`src/rtl/regdst_arbiter_pkg.sv`:
```
// Shared definitions for the register-destination arbiter: mode encodings
// and the output-register occupancy state.
package regdst_arbiter_pkg;

  localparam logic MODE_DIRECT = 1'b0;
  localparam logic MODE_RR     = 1'b1;

  // The output register is either empty or holds one value; this state is
  // exported directly as out_valid.
  typedef enum logic {
    ST_EMPTY = 1'b0,
    ST_FULL  = 1'b1
  } arb_state_t;

endpackage

```
`src/rtl/regdst_arbiter_rr_pick.sv`:
```
// Combinational round-robin first-one finder. The search begins at the
// channel just above ptr and wraps, so the channel at ptr has lowest priority.
module rr_pick #(
  parameter int NUM_CH = 4,
  parameter int SEL_W  = $clog2(NUM_CH)
) (
  input  logic [NUM_CH-1:0] i_req,
  input  logic [SEL_W-1:0]  i_ptr,
  output logic [NUM_CH-1:0] o_gnt,
  output logic [SEL_W-1:0]  o_idx
);

  logic w_found;

  // Two ascending passes (above ptr, then at/below ptr) keep every index
  // constant after unrolling while giving the wrapped search order.
  always_comb begin
    o_gnt   = '0;
    o_idx   = '0;
    w_found = 1'b0;
    for (int i = 0; i < NUM_CH; i++) begin
      if (!w_found && i_req[i] && (i > int'(i_ptr))) begin
        o_gnt[i] = 1'b1;
        o_idx    = SEL_W'(i);
        w_found  = 1'b1;
      end
    end
    for (int i = 0; i < NUM_CH; i++) begin
      if (!w_found && i_req[i] && (i <= int'(i_ptr))) begin
        o_gnt[i] = 1'b1;
        o_idx    = SEL_W'(i);
        w_found  = 1'b1;
      end
    end
  end

endmodule

```
`src/rtl/regdst_arbiter.sv`:
```
// Registered register-destination arbiter. Picks one of NUM_CH producer
// channels (direct select or round-robin) and holds the winner in a one-entry
// output register with a valid/ready handshake toward the register file.
module regdst_arbiter
  import regdst_arbiter_pkg::*;
#(
  parameter int                WIDTH      = 5,
  parameter int                NUM_CH     = 4,
  parameter int                SEL_W      = $clog2(NUM_CH),
  parameter logic [NUM_CH-1:0] CONST_MASK = 4'b0010,
  parameter logic [WIDTH-1:0]  CONST_VAL  = '0
) (
  input  logic                    clk,
  input  logic                    reset,
  input  logic                    mode,
  input  logic [SEL_W-1:0]        sel,
  input  logic [NUM_CH-1:0]       in_valid,
  input  logic [NUM_CH*WIDTH-1:0] in_data,
  output logic [NUM_CH-1:0]       in_ready,
  output logic                    out_valid,
  output logic [WIDTH-1:0]        out_data,
  output logic [SEL_W-1:0]        out_ch,
  input  logic                    out_ready
);

  arb_state_t        r_state;
  logic [WIDTH-1:0]  r_out_data;
  logic [SEL_W-1:0]  r_out_ch;
  logic [SEL_W-1:0]  r_ptr;

  logic              w_load;
  logic [NUM_CH-1:0] w_dir_oh;
  logic [SEL_W-1:0]  w_dir_idx;
  logic              w_dir_elig;
  logic [WIDTH-1:0]  w_dir_data;

  logic [NUM_CH-1:0] w_rr_req;
  logic [NUM_CH-1:0] w_rr_oh;
  logic [SEL_W-1:0]  w_rr_idx;
  logic              w_rr_elig;
  logic [WIDTH-1:0]  w_rr_data;

  logic [NUM_CH-1:0] w_gnt_oh;
  logic [SEL_W-1:0]  w_gnt_idx;
  logic [WIDTH-1:0]  w_gnt_data;
  logic              w_elig;
  logic              w_grant;

  // Decode sel into a one-hot candidate; out-of-range selects fall back to ch0.
  always_comb begin
    w_dir_oh  = '0;
    w_dir_idx = '0;
    for (int i = 0; i < NUM_CH; i++) begin
      if (int'(sel) == i) begin
        w_dir_oh[i] = 1'b1;
        w_dir_idx   = SEL_W'(i);
      end
    end
    if (w_dir_oh == '0) begin
      w_dir_oh[0] = 1'b1;
    end
  end

  // Direct candidate eligibility and data; constant channels always offer.
  always_comb begin
    w_dir_elig = |(w_dir_oh & (in_valid | CONST_MASK));
    w_dir_data = '0;
    for (int i = 0; i < NUM_CH; i++) begin
      if (w_dir_oh[i]) begin
        w_dir_data = CONST_MASK[i] ? CONST_VAL : in_data[i*WIDTH +: WIDTH];
      end
    end
  end

  // Constant channels never take part in round-robin.
  assign w_rr_req = in_valid & ~CONST_MASK;

  rr_pick #(
    .NUM_CH (NUM_CH),
    .SEL_W  (SEL_W)
  ) u_rr_pick (
    .i_req (w_rr_req),
    .i_ptr (r_ptr),
    .o_gnt (w_rr_oh),
    .o_idx (w_rr_idx)
  );

  // Round-robin winner data mux.
  always_comb begin
    w_rr_elig = |w_rr_oh;
    w_rr_data = '0;
    for (int i = 0; i < NUM_CH; i++) begin
      if (w_rr_oh[i]) begin
        w_rr_data = in_data[i*WIDTH +: WIDTH];
      end
    end
  end

  // Mode select and grant qualification; in_data only feeds the data path.
  always_comb begin
    w_load = (r_state == ST_EMPTY) || out_ready;
    if (mode == MODE_RR) begin
      w_gnt_oh   = w_rr_oh;
      w_gnt_idx  = w_rr_idx;
      w_gnt_data = w_rr_data;
      w_elig     = w_rr_elig;
    end else begin
      w_gnt_oh   = w_dir_oh;
      w_gnt_idx  = w_dir_idx;
      w_gnt_data = w_dir_data;
      w_elig     = w_dir_elig;
    end
    w_grant  = w_load && !reset && w_elig;
    in_ready = w_grant ? w_gnt_oh : '0;
  end

  // Output register, occupancy state and round-robin pointer.
  always_ff @(posedge clk or posedge reset) begin
    if (reset) begin
      r_state    <= ST_EMPTY;
      r_out_data <= '0;
      r_out_ch   <= '0;
      r_ptr      <= SEL_W'(NUM_CH - 1);
    end else if (w_load) begin
      if (w_grant) begin
        r_state    <= ST_FULL;
        r_out_data <= w_gnt_data;
        r_out_ch   <= w_gnt_idx;
        if (mode == MODE_RR) begin
          r_ptr <= w_gnt_idx;
        end
      end else if (out_ready) begin
        r_state <= ST_EMPTY;
      end
    end
  end

  assign out_valid = (r_state == ST_FULL);
  assign out_data  = r_out_data;
  assign out_ch    = r_out_ch;

endmodule
```
`config.mk`:
```
export PLATFORM = ihp-sg13g2
export DESIGN_NAME = regdst_arbiter
export DESIGN_NICKNAME = d
export VERILOG_FILES = /design/src/rtl/regdst_arbiter_pkg.sv /design/src/rtl/regdst_arbiter_rr_pick.sv /design/src/rtl/regdst_arbiter.sv
export SDC_FILE = /design/constraint.sdc
export NUM_CORES = 1
export LEC_CHECK = 0
export BUFFER_PORTS_ARGS = -buffer_cell sg13g2_buf_1
export CAP_MARGIN = 30
export CORE_MARGIN = 22
export CORE_UTILIZATION = 40
export CTS_BUF_LIST = sg13g2_buf_4
export DETAILED_ROUTE_END_ITERATION = 7
export GPL_TIMING_DRIVEN = 0
export PLACE_DENSITY = 0.65
export SYNTH_ARGS = -nofsm -noshare
export SYNTH_HDL_FRONTEND = slang
export SYNTH_HIERARCHICAL = 1
export SYNTH_SLANG_ARGS = --single-unit
```
`constraint.sdc`:
```
create_clock -name clk -period 3.59 [get_ports clk]
set_clock_uncertainty 0.1 [all_clocks]
set_input_delay 0.718 -clock clk [delete_from_list [all_inputs] [get_ports clk]]
set_output_delay 0.718 -clock clk [all_outputs]
set_load 0.01 [all_outputs]
```
After elaboration in Yosys (flattened, before gate mapping)

Index checks and enable logic that the tools add are counted.

Bits of input ports: 30
Output and inout port bits: 12
Word-level logic and storage cells: 72
Register bits: 10

Mux-type cells: 35
Reduce and logical (&&, ||, !) cells: 24
Bitwise logic cells: 2
Eq/ne operators: 3
$lt $le $gt $ge: 4

Operator list:

| operator           | number |
|---|---|
| $mux 5             | 8 |
| $mux 1             | 17 |
| $mux 2             | 8 |
| $logic_and 1x1->1  | 10 |
| $mux 4             | 2 |
| $logic_not 1->1    | 5 |
| $and 4x4->4        | 1 |
| $eq 2x2->1 const B | 2 |
| $gt 2x2->1 const A | 2 |
| $le 2x2->1 const A | 2 |
| $logic_not 4->1    | 1 |
| $reduce_and 2->1   | 2 |
| $reduce_or 4->1    | 1 |
| $reduce_and 3->1   | 1 |
| $reduce_or 3->1    | 1 |
| $eq 2x1->1 const B | 1 |
| $logic_not 2->1    | 1 |
| $reduce_bool 2->1  | 1 |
| $logic_or 1x1->1   | 1 |
| $not 1->1          | 1 |

Longest topological paths before layout

Gate-level depths: netlist (run 1).

Depth after elaboration: 23
Gate-level depth with buffers: 11
Depth with buffers taken out: 9

Modules after synthesis

The synthesis (run 1) kept the hierarchy.

By module, submodules not included:

| module         | seq. area each (um^2) | area an instance (um^2) | cells an instance | instances |
|---|---|---|---|---|
| regdst_arbiter | 489.9                 | 1469.4                  | 108               | 1 |
| rr_pick        | 0.0                   | 335.6                   | 36                | 1 |

Worst setup path after synthesis (run 1)

No wires, ideal clock.

Path type: in2out
Start point: input port in_valid[2]
End point: output port in_ready[2]
Stages on the path: 8
Required time: 2.772 ns
Slack: 1.050 ns
Data arrival time: 1.722 ns
Buffers on the path: 1
Cells stage by stage: nor2_1 > o21ai_1 > nor2_1 > nor4_1 > a221oi_1 > nand3_1 > buf_4 > nor2_1

Elaborated cells between the ends (all ways): 27
Those cells by class: 11 x mux; 1 x bitwise; 15 x reduce/logical

RTL lines:

| element                         | line                         | text |
|---|---|---|
| start, declared                 | regdst_arbiter.sv:17         | `input logic [NUM_CH-1:0] in_valid,` |
| $logic_and 1x1->1 (*)           | regdst_arbiter_rr_pick.sv:22 | `if (!w_found && i_req[i] && (i > int'(i_ptr))) begin` |
| $mux 1 (*)                      | regdst_arbiter_rr_pick.sv:22 |  |
| $logic_not 1->1                 | regdst_arbiter_rr_pick.sv:22 |  |
| $logic_and 1x1->1 (2 in series) | regdst_arbiter_rr_pick.sv:22 |  |
| $mux 1 (*)                      | regdst_arbiter_rr_pick.sv:22 |  |
| $logic_not 1->1 (*)             | regdst_arbiter_rr_pick.sv:29 | `if (!w_found && i_req[i] && (i <= int'(i_ptr))) begin` |
| $logic_and 1x1->1 (*)           | regdst_arbiter_rr_pick.sv:29 |  |
| $mux 1 (*)                      | regdst_arbiter_rr_pick.sv:29 |  |
| named net w_rr_oh[0]            | regdst_arbiter.sv:38         | `logic [NUM_CH-1:0] w_rr_oh;` |
| $reduce_or 3->1 (*)             | regdst_arbiter.sv:90         | `w_rr_elig = \|w_rr_oh;` |
| $mux 1 (*)                      | regdst_arbiter.sv:102        | `if (mode == MODE_RR) begin` |
| $logic_and 1x1->1 (*)           | regdst_arbiter.sv:113        | `w_grant = w_load && !reset && w_elig;` |
| $mux 4 (*)                      | regdst_arbiter.sv:114        | `in_ready = w_grant ? w_gnt_oh : '0;` |
| end, declared                   | regdst_arbiter.sv:19         | `output logic [NUM_CH-1:0] in_ready,` |

Mark *: on every way through the listed nets, which the timed path passes. The rest lies on a longest branch.

Final worst setup path (run 1)

Start point: input port in_valid[3]
End point: output port in_ready[3]

Elaborated cells between the ends (all ways): 24
Those cells by class: 10 x mux; 1 x bitwise; 13 x reduce/logical

RTL lines:

| element                         | line |
|---|---|
| $logic_and 1x1->1 (2 in series) | regdst_arbiter_rr_pick.sv:22 |
| $mux 1                          | regdst_arbiter_rr_pick.sv:22 |
| $logic_not 1->1                 | regdst_arbiter_rr_pick.sv:29 |
| $logic_and 1x1->1               | regdst_arbiter_rr_pick.sv:29 |
| $mux 1                          | regdst_arbiter_rr_pick.sv:29 |
| named net w_rr_oh[0]            | regdst_arbiter.sv:38 |
| $reduce_or 3->1                 | regdst_arbiter.sv:90 |
| $mux 1                          | regdst_arbiter.sv:102 |
| $logic_and 1x1->1               | regdst_arbiter.sv:113 |
| $mux 4                          | regdst_arbiter.sv:114 |

The timed path passes the listed nets, and every way through them passes these cells.

==> results of run 1 <==
==> sequential cells by signal (all words and copies together), names as in the netlist <==
register   count
r_ptr          2
out_valid      1
out_ch         2
out_data       5
==> synth_stat cells (all sizes together) <==
library cell,n
inv,18
nor2,11
a21o,1
tielo,1
nand3,2
a21oi,22
a221oi,8
a22oi,9
dfrbpq,10
and2,2
nand4,1
nand3b,1
mux2,12
o21ai,14
nand2b,5
nand2,14
nor4,2
or2,1
buf,8
nor2b,2
==> worst max-delay path, stage by stage <==
cell,delay [ns]
sg13g2_buf_1,0.12
sg13g2_nor2_1,0.14
sg13g2_o21ai_1,0.08
sg13g2_nor2_1,0.26
sg13g2_nor4_1,0.15
sg13g2_a221oi_1,0.18
sg13g2_nand3_1,0.24
sg13g2_buf_4,0.15
sg13g2_buf_1,0.15
sg13g2_nor2_1,0.08
sg13g2_buf_1,0.11
==> logic make-up after synthesis <==
kind of cell / count (synthesis) / share of synthesized area (%)
AOI/OAI and AO/OA: 54 / 30.6
and+or+nand+nor: 41 / 18.7
buffers and inverters: 26 / 11.0
muxes: 12 / 12.2
DFF: 10 / 27.1
other: 1 / 0.402
==> report_power, final <==
group / total [mW] / switching (mW) / internal [mW]
Combinational: 0.252 / 0.141 / 0.111
Clock: 0.0524 / 0.0218 / 0.0306
Sequential: 0.236 / 0.0158 / 0.220
Total: 0.540 / 0.178 / 0.361
==> layer usage <==
layer / vias up / wire length, um
Metal5: - / 0
Metal4: 0 / 171
Metal3: 43 / 1930
Metal2: 512 / 2540
Metal1: 633 / -
==> stage by stage <==
step,hold WS (ns),util [%],instance area (um^2),power (mW)
after global placement,0.171,49.9,2140,0.472
after detailed placement,0.180,51.4,2200,0.487
after CTS,0.191,52.4,2250,0.540
final,0.188,52.4,2250,0.540
after floorplan,0.181,-,1850,0.407
after global routing,0.206,52.4,2250,0.581
==> placed cells by master (no fill, tap or decap) <==
cell type	Yosys	layout
sg13g2_nor2_1	11	11
sg13g2_dfrbpq_1	10	10
sg13g2_or2_2	1	1
sg13g2_nand2b_1	5	5
sg13g2_buf_4	1	4
sg13g2_a21o_1	1	1
sg13g2_nand3_1	2	2
sg13g2_tielo	1	7
sg13g2_a221oi_1	8	8
sg13g2_buf_8	2	2
sg13g2_nand3b_1	1	1
sg13g2_buf_1	4	53
sg13g2_and2_1	2	2
sg13g2_nand4_1	1	1
sg13g2_o21ai_1	14	14
sg13g2_a22oi_1	9	9
sg13g2_mux2_1	11	11
sg13g2_nor4_1	2	2
sg13g2_mux2_2	1	1
sg13g2_nor2b_1	2	2
sg13g2_a21oi_1	22	22
sg13g2_nand2_1	14	14
sg13g2_buf_2	1	1
sg13g2_inv_1	18	18
==> worst max path at each step <==
stage / startpoint / endpoint / cells past startpoint / slack, ns
2_1_floorplan: in_valid[2] / in_ready[2] / 8 / 1.05
3_3_place_gp: in_valid[3] / in_ready[0] / 10 / 0.55
3_5_place_dp: in_valid[3] / in_ready[2] / 11 / 0.40
4_1_cts: in_valid[3] / in_ready[2] / 11 / 0.39
5_1_grt: in_valid[3] / in_ready[3] / 11 / 0.23
6_report: in_valid[3] / in_ready[3] / 11 / 0.41
==> final cells by class <==
type                            count  area (um^2)
Tie cell                            7         50.8
Buffer                              8         99.8
Inverter                           18         98.0
Multi-Input combinational cell    107         1110
Clock buffer                        3         43.5
Sequential cell                    10          490
Fill cell                         270         2040
Timing Repair Buffer               49          356
==> impl_metrics.tcl, run 1 <==
set metrics [dict create \
    powerDensity_nw_per_um2 240 \
    areaGrowthSynthToFinish_pct 24.5 \
    timing.max_slew.rel_slack_pct 87.9 \
    globalRouteOverflowTotal 0 \
    numCtsBuffers 3 \
    worstMarginPinSlew_ns 0.303 \
    synth.distinct_cells 24 \
    grt_start_max_net_pins 11 \
    final_max_slew_viol_count 0 \
    setup_tns_ns 0 \
    final-setup-viol-count 0 \
    synthCells 144 \
    r2r_slack_ns 1.51 \
    grt_use_total_pct 5.40 \
    dieArea_um2 12400 \
    reg_to_reg_end "out_data[4]$_DFFE_PP0P_" \
    min_from "out_ch[1]$_DFFE_PP0P_" \
    max_freq_ghz 0.315 \
    crit_fanout 8 \
    min-delay-path-class "reg -> reg" \
    clock_latency_ns 0.16 \
    status "finished clean" \
    clk_pin_slew_worst_paths_ns 0.04 \
    drv_fanout 0 \
    final_period_minus_worst_setup_slack_ns 3.18 \
    synth_seq_area_share_pct 27.1 \
    detail_route.drc_violations 0 \
    min_period_over_period_pct 88.5 \
    post-synth-top-area-cell "sg13g2_dfrbpq_1" \
    dr.pass1.iters 4 \
    yosys_register_bits 10 \
    dpl_worst_slack_ns 0.396 \
    diodes 0 \
    cp.arrival_ns 2.36 \
    routabilityCongestion 0.552 \
    vdd_ir_drop_max_mv 1.21 \
    die_width_um 111 \
    cp.required_ns 2.77 \
    synth.top_cell.area_share_pct 27.1 \
    stdcell_count 202 \
    busiest_layer "Metal2" \
    dr_total_vias 1188 \
    global_route_wire_length_before_repair_um 7470 \
    overall_routed_net_length_um 4650 \
    cts.repair.resized 0 \
    post_drt_wl_per_cell_um 23.0 \
    max_cap_violations 0 \
    post-cts-setup-buffer-count 0 \
    first_global_vias 1218 \
    synth_area_um2 1810 \
    numPlacedInstances 199 \
    worstRegToRegCells 11 \
    clockRootBuffer "sg13g2_buf_4" \
    final_antenna_net_count 0 \
    path_class "in -> out" \
    worst_slack_ns 0.412 \
    grt_antenna_before_repair 0 \
    setup_repair_after_global_routing_missed_its_margin "no" \
    taps 0 \
    synthesis.area_per_instance_um2 12.5 \
    final_layout_size_suffix_gt1_share_pct 4.46 \
    starting_density_of_the_core_pct 42.1 \
    cts_hold_buf 0 \
    htreeDepth 1 \
    floorplan.io_pins 42 \
    via_per_inst 5.88 \
    cp-end-kind "primary output" \
    grt_util_metal2_pct 15.0 \
    hpwl_um 3930 \
    timing.hold.worst_endpoint "out_ch[1]$_DFFE_PP0P_" \
    clock_path_buffers 2 \
    floorplan.die.height_um 111 \
    finalHoldViolCount 0 \
    tritoncts "built" \
    ys_top_cells_by_area "sg13g2_dfrbpq_1 27%, sg13g2_a21oi_1 11%, sg13g2_mux2_1 11%, sg13g2_o21ai_1 7.0%, sg13g2_a221oi_1 6.4%" \
    worst_r2r_startpoint "r_ptr[1]$_DFFE_PP1P_" \
    i_o_buffers 40 \
    drt-initial-drc-count 58 \
    grt_util_metal4_pct 0 \
    groute.layer.metal3.usage_pct 7.58 \
    timing.hold.worst_path_depth 2 \
    clock_sinks 10 \
    synth-warning-count 4 \
    num_rows 17 \
    fp.coreArea_um2 4290 \
    cellLeakagePower_nw 135 \
    critical_path.startpoint_type "input pin" \
    layout.nets 234 \
]
No activity file was read; power rests on OpenSTA's default activity.
==> run 2, diff against run 1 <==
--- a/config.mk
+++ b/config.mk
@@ -8,11 +8,10 @@
 export BUFFER_PORTS_ARGS = -buffer_cell sg13g2_buf_1
 export CAP_MARGIN = 30
 export CORE_MARGIN = 22
-export CORE_UTILIZATION = 40
+export CORE_UTILIZATION = 35
 export CTS_BUF_LIST = sg13g2_buf_4
 export DETAILED_ROUTE_END_ITERATION = 7
 export GPL_TIMING_DRIVEN = 0
-export PLACE_DENSITY = 0.65
 export SYNTH_ARGS = -nofsm -noshare
 export SYNTH_HDL_FRONTEND = slang
 export SYNTH_HIERARCHICAL = 1
==> run 2 against run 1 <==
  * Maximum frequency is 0.39% higher
  * Critical path type unchanged
  * First-iteration DRC count is 3.4% higher
  * Final cell count stayed put
  * Setup slack better by 0.012 ns
  * Largest cell class unchanged
==> impl_metrics.tcl, run 2 (synthesis results as in run 1) <==
set metrics [dict create \
    htreeDepth 1 \
    max_cap_violations 0 \
    drv_fanout 0 \
    post_drt_wl_per_cell_um 22.8 \
    worstMarginPinSlew_ns 0.302 \
    r2r_slack_ns 1.55 \
    cts_hold_buf 0 \
    most-common-layout-cells "53 x sg13g2_buf_1, 22 x sg13g2_a21oi_1, 18 x sg13g2_inv_1, 14 x sg13g2_nand2_1, 14 x sg13g2_o21ai_1" \
    path_class "in -> out" \
    grt_start_max_net_pins 11 \
    groute.layer.metal3.usage_pct 6.87 \
    grt_util_metal2_pct 12.5 \
    areaGrowthSynthToFinish_pct 24.5 \
    fin_worst_hold_slack_ns 0.180 \
    finalHoldViolCount 0 \
    final_max_slew_viol_count 0 \
    cellLeakagePower_nw 169 \
    final_layout_size_suffix_gt1_share_pct 4.46 \
    post-cts-setup-buffer-count 0 \
    diodes 0 \
    layout.cells.most_common "sg13g2_buf_1" \
    busiest_layer "Metal2" \
    layout.nets 234 \
    grt_use_total_pct 4.66 \
    taps 0 \
    floorplan.die.height_um 116 \
    final_period_minus_worst_setup_slack_ns 3.17 \
    cp.arrival_ns 2.35 \
    numCtsBuffers 3 \
    clock_path_buffers 2 \
    dpl_worst_slack_ns 0.394 \
    crit_family "simple AND/OR/NAND/NOR gates" \
    cp_slowest_cell "sg13g2_nor2_1" \
    vdd_ir_drop_max_mv 1.05 \
    final-setup-viol-count 0 \
    via_per_inst 5.79 \
    overall_routed_net_length_um 4600 \
    final_core_occ_pct 46.2 \
    num_rows 18 \
    number_of_flip_flops_under_the_largest_register_name 5 \
    worst_slack_ns 0.424 \
    hpwl_um 3990 \
    cp.required_ns 2.77 \
    clock_latency_ns 0.16 \
    critical_path.startpoint_type "input pin" \
    clockRootBuffer "sg13g2_buf_4" \
    dieArea_um2 13400 \
    dr_total_vias 1170 \
    layout.filler_cells 329 \
    i_o_buffers 40 \
    min-delay-path-class "reg -> reg" \
    drt-initial-drc-count 60 \
    max_freq_ghz 0.316 \
    powerDensity_nw_per_um2 238 \
    cp-end-kind "primary output" \
    tritoncts "built" \
    die_width_um 116 \
    globalRouteOverflowTotal 0 \
    grt_util_metal4_pct 0 \
    clk_pin_slew_worst_paths_ns 0.04 \
    min_period_over_period_pct 88.2 \
    timing.max_slew.rel_slack_pct 88.0 \
    grt_antenna_before_repair 0 \
    starting_density_of_the_core_pct 37.1 \
    setup_repair_after_global_routing_missed_its_margin "no" \
    floorplan.io_pins 42 \
    dr.pass1.iters 4 \
    crit_fanout 8 \
    first_global_vias 1168 \
    clock_sinks 10 \
    status "finished clean" \
    cts.repair.resized 0 \
    cp_cell_sequence "buf_1 -> nor2_1 -> o21ai_1 -> nor2_1 -> nor4_1 -> a221oi_1 -> nand3_1 -> buf_4 -> buf_1 -> nor2_1 -> buf_1" \
    crit_path_max_incr_delay_ns 0.25 \
    detail_route.drc_violations 0 \
    setup_tns_ns 0 \
    routabilityCongestion 0.536 \
    fp.coreArea_um2 4870 \
    final_antenna_net_count 0 \
    critical_path_buf_inv_count 4 \
    global_route_wire_length_before_repair_um 7260 \
]
[run 2: cell counts in the layout (fill, tap and decap cells not counted)]
No cell type changed its count.
[run 2: final cells by class]
cell class | count | area (um^2) | area share (%)
Clock buffer | 3 | 43.5 | 1.94
Multi-Input combinational cell | 107 | 1110 | 49.4
Tie cell | 7 | 50.8 | 2.26
Timing Repair Buffer | 49 | 356 | 15.8
Inverter | 18 | 98.0 | 4.36
Sequential cell | 10 | 490 | 21.8
Buffer | 8 | 99.8 | 4.44
[run 2: worst paths after layout]
check                                      startpoint                      end  cells past startpoint
min in group asynchronous                       reset  out_data[2]$_DFFE_PP0P_                      3
worst min-delay path            out_ch[1]$_DFFE_PP0P_    out_ch[1]$_DFFE_PP0P_                      2
worst min register to register  out_ch[1]$_DFFE_PP0P_    out_ch[1]$_DFFE_PP0P_                      2
max in group asynchronous                       reset    out_valid$_DFFE_PP0P_                      3
worst max register to register   r_ptr[1]$_DFFE_PP1P_  out_data[4]$_DFFE_PP0P_                     11
worst max-delay path                      in_valid[3]              in_ready[3]                     11
[run 2: tightest hold or removal path: stages (launching register included)]
cell             delay, ns
sg13g2_dfrbpq_1       0.18
sg13g2_nand2_1        0.03
sg13g2_o21ai_1        0.04
[run 2: layer usage]
| metal | share of wire [%] | wire [um] |
|---|---|---|
| Metal4 | 1.2 | 57 |
| Metal2 | 55 | 2550 |
| Metal3 | 43 | 2000 |
| Metal5 | 0 | 0 |
[run 2: power by group]
| part | internal [mW] | total [mW] | switching, mW |
|---|---|---|---|
| clock network | 0.0306 | 0.0519 | 0.0212 |
| logic | 0.111 | 0.248 | 0.137 |
| registers | 0.220 | 0.236 | 0.0157 |
| total | 0.361 | 0.535 | 0.174 |
[run 2: per-stage QoR]
step | power, mW | area (um^2) | cells
floorplan | 0.407 | 1850 | 150
global placement | 0.473 | 2140 | 190
detailed placement | 0.486 | 2200 | 199
CTS | 0.537 | 2250 | 202
global route | 0.575 | 2250 | 202
finish | 0.535 | 2250 | 202
==> run 3, diff against run 2 <==
==> constraint.sdc (replaced) <==
create_clock -name clk -period 3.59 [get_ports clk]
set_clock_uncertainty 0.1 [all_clocks]
set_input_delay 0 -clock clk [delete_from_list [all_inputs] [get_ports clk]]
set_output_delay 0 -clock clk [all_outputs]
set_load 0.01 [all_outputs]
==> run 3 against run 2 <==
  * First-iteration DRC count stayed put
  * Non-clock buffer count increased by 1
  * Sequential share of layout area fell by 0.16 points
  * Highest routed layer unchanged
  * Combinational power is essentially flat
  * Clock-buffer cell count is the same
  * Core utilization up 0.34 points
  * Via count decreased by 0.26%
  * Clock power about the same
  * Sequential power hardly changed
  * Setup slack improved by 1.0 ns
  * Maximum frequency up 47%
==> impl_metrics.tcl, run 3 (synthesis results as in run 1) <==
set metrics [dict create \
    clock_path_buffers 2 \
    stdcell_count 203 \
    floorplan.die.height_um 116 \
    clk_pin_slew_worst_paths_ns 0.04 \
    status "finished clean" \
    grt_start_max_net_pins 11 \
    worst_slack_ns 1.44 \
    groute.layer.metal3.usage_pct 6.87 \
    numPlacedInstances 199 \
    final_core_occ_pct 46.5 \
    regArea_um2 490 \
    grt_antenna_before_repair 0 \
    taps 0 \
    dr_total_vias 1167 \
    i_o_buffers 40 \
    grt_use_total_pct 4.67 \
    tritoncts "built" \
    drv_fanout 0 \
    clockRootBuffer "sg13g2_buf_4" \
    detail_route.drc_violations 0 \
    htreeDepth 1 \
    grt_util_metal4_pct 0 \
    overall_routed_net_length_um 4620 \
    post-cts-setup-buffer-count 0 \
    most-common-layout-cells "53 x sg13g2_buf_1, 22 x sg13g2_a21oi_1, 18 x sg13g2_inv_1, 14 x sg13g2_nand2_1, 14 x sg13g2_o21ai_1" \
    worstMarginPinSlew_ns 0.318 \
    crit_fanout 8 \
    timing.max_slew.rel_slack_pct 87.3 \
    path_class "reg -> out" \
    clock_latency_ns 0.16 \
    cp-end-kind "primary output" \
    cp.arrival_ns 2.05 \
    finalHoldViolCount 0 \
    busiest_layer "Metal2" \
    number_of_flip_flops_under_the_largest_register_name 5 \
    setup_repair_after_global_routing_missed_its_margin "no" \
    min-delay-path-class "in -> reg" \
    final_antenna_net_count 0 \
    power_mw 0.536 \
    globalRouteOverflowTotal 0 \
    fp.coreArea_um2 4870 \
    floorplan.io_pins 42 \
    dr.pass1.iters 4 \
    critical_path.startpoint_type "flip-flop" \
    via_per_inst 5.75 \
    layout.nets 235 \
    fin_worst_hold_slack_ns 0.0782 \
    layout.filler_cells 328 \
    num_rows 18 \
    hpwl_um 3990 \
    starting_density_of_the_core_pct 37.1 \
    drt-initial-drc-count 60 \
    cp_slowest_cell "sg13g2_nor2_1" \
    crit_path_max_incr_delay_ns 0.26 \
    die_width_um 116 \
    final_layout_size_suffix_gt1_share_pct 4.43 \
    numCtsBuffers 3 \
    layout.cells.most_common "sg13g2_buf_1" \
    final_max_slew_viol_count 0 \
    cellLeakagePower_nw 168 \
    final-setup-viol-count 0 \
    cp_cell_sequence "inv_1 -> buf_8 -> buf_1 -> o21ai_1 -> nor2_1 -> nor4_1 -> a221oi_1 -> nand3_1 -> buf_4 -> buf_1 -> nor2_1 -> buf_1" \
    routabilityCongestion 0.536 \
    diodes 0 \
    post-route-cell-area_um2 2260 \
    areaGrowthSynthToFinish_pct 25.4 \
    critical_path_buf_inv_count 6 \
    max_freq_ghz 0.465 \
    powerDensity_nw_per_um2 237 \
    vdd_ir_drop_max_mv 1.05 \
    first_global_vias 1171 \
    post_drt_wl_per_cell_um 22.7 \
    placement.cell_area_um2 2200 \
    grt_util_metal2_pct 12.5 \
    min_period_over_period_pct 59.9 \
    dpl_worst_slack_ns 1.54 \
    clock_sinks 10 \
    cp.required_ns 3.49 \
    dieArea_um2 13400 \
    multiInputGateArea_um2 1110 \
    crit_family "buffers and inverters" \
    setup_tns_ns 0 \
    global_route_wire_length_before_repair_um 7290 \
    final_period_minus_worst_setup_slack_ns 2.15 \
    max_cap_violations 0 \
    cpMostUsedCell "sg13g2_buf_1" \
]
==> run 3: cell count changes in the layout (fill, tap and decap cells not counted), sizes merged <==
cell         previous run  this run
dlygate4sd3             0         1
==> run 3: layer usage <==
metal   wire, um  vias to the layer above
Metal5         0                        -
Metal4        50                        0
Metal3      2000                       16
Metal2      2570                      521
Metal1         -                      630
==> run 3: final timing paths <==
kind                                       startpoint                 endpoint  slack, ns  cells past startpoint
worst max-delay path             r_ptr[1]$_DFFE_PP1P_              in_ready[3]       1.44                     12
worst min-delay path                             mode    out_ch[0]$_DFFE_PP0P_       0.08                      4
worst max register to register   r_ptr[1]$_DFFE_PP1P_  out_data[4]$_DFFE_PP0P_       1.53                     11
min in group asynchronous                       reset  out_data[2]$_DFFE_PP0P_       0.10                      3
max in group asynchronous                       reset    out_valid$_DFFE_PP0P_       3.17                      3
worst min register to register  out_ch[1]$_DFFE_PP0P_    out_ch[1]$_DFFE_PP0P_       0.18                      2
==> run 3: layout make-up <==
| cell class | instances | area share [%] |
|---|---|---|
| Clock buffer | 3 | 1.92 |
| Timing Repair Buffer | 50 | 16.4 |
| Buffer | 8 | 4.41 |
| Inverter | 18 | 4.33 |
| Sequential cell | 10 | 21.6 |
| Multi-Input combinational cell | 107 | 49.0 |
| Tie cell | 7 | 2.24 |
==> run 3: timing repair <==
item	in CTS	in global routing
setup endpoints to repair	0	0
resized for setup	0	0
hold buffers	1	0
hold endpoints to repair	1	0
==> run 3: worst reg2reg max path, delay by kind of cell, from the launching register on <==
family | cells | stage delay (ns)
AO/OA/AOI/OAI | 2 | 0.27
buffers and inverters | 5 | 0.61
flip-flops | 1 | 0.18
multiplexers | 1 | 0.16
AND/OR/NAND/NOR | 3 | 0.62
==> run 3: report_power, final <==
group,internal [mW],switching (mW)
sequential,0.220,0.0158
clock,0.0306,0.0212
combinational,0.111,0.137
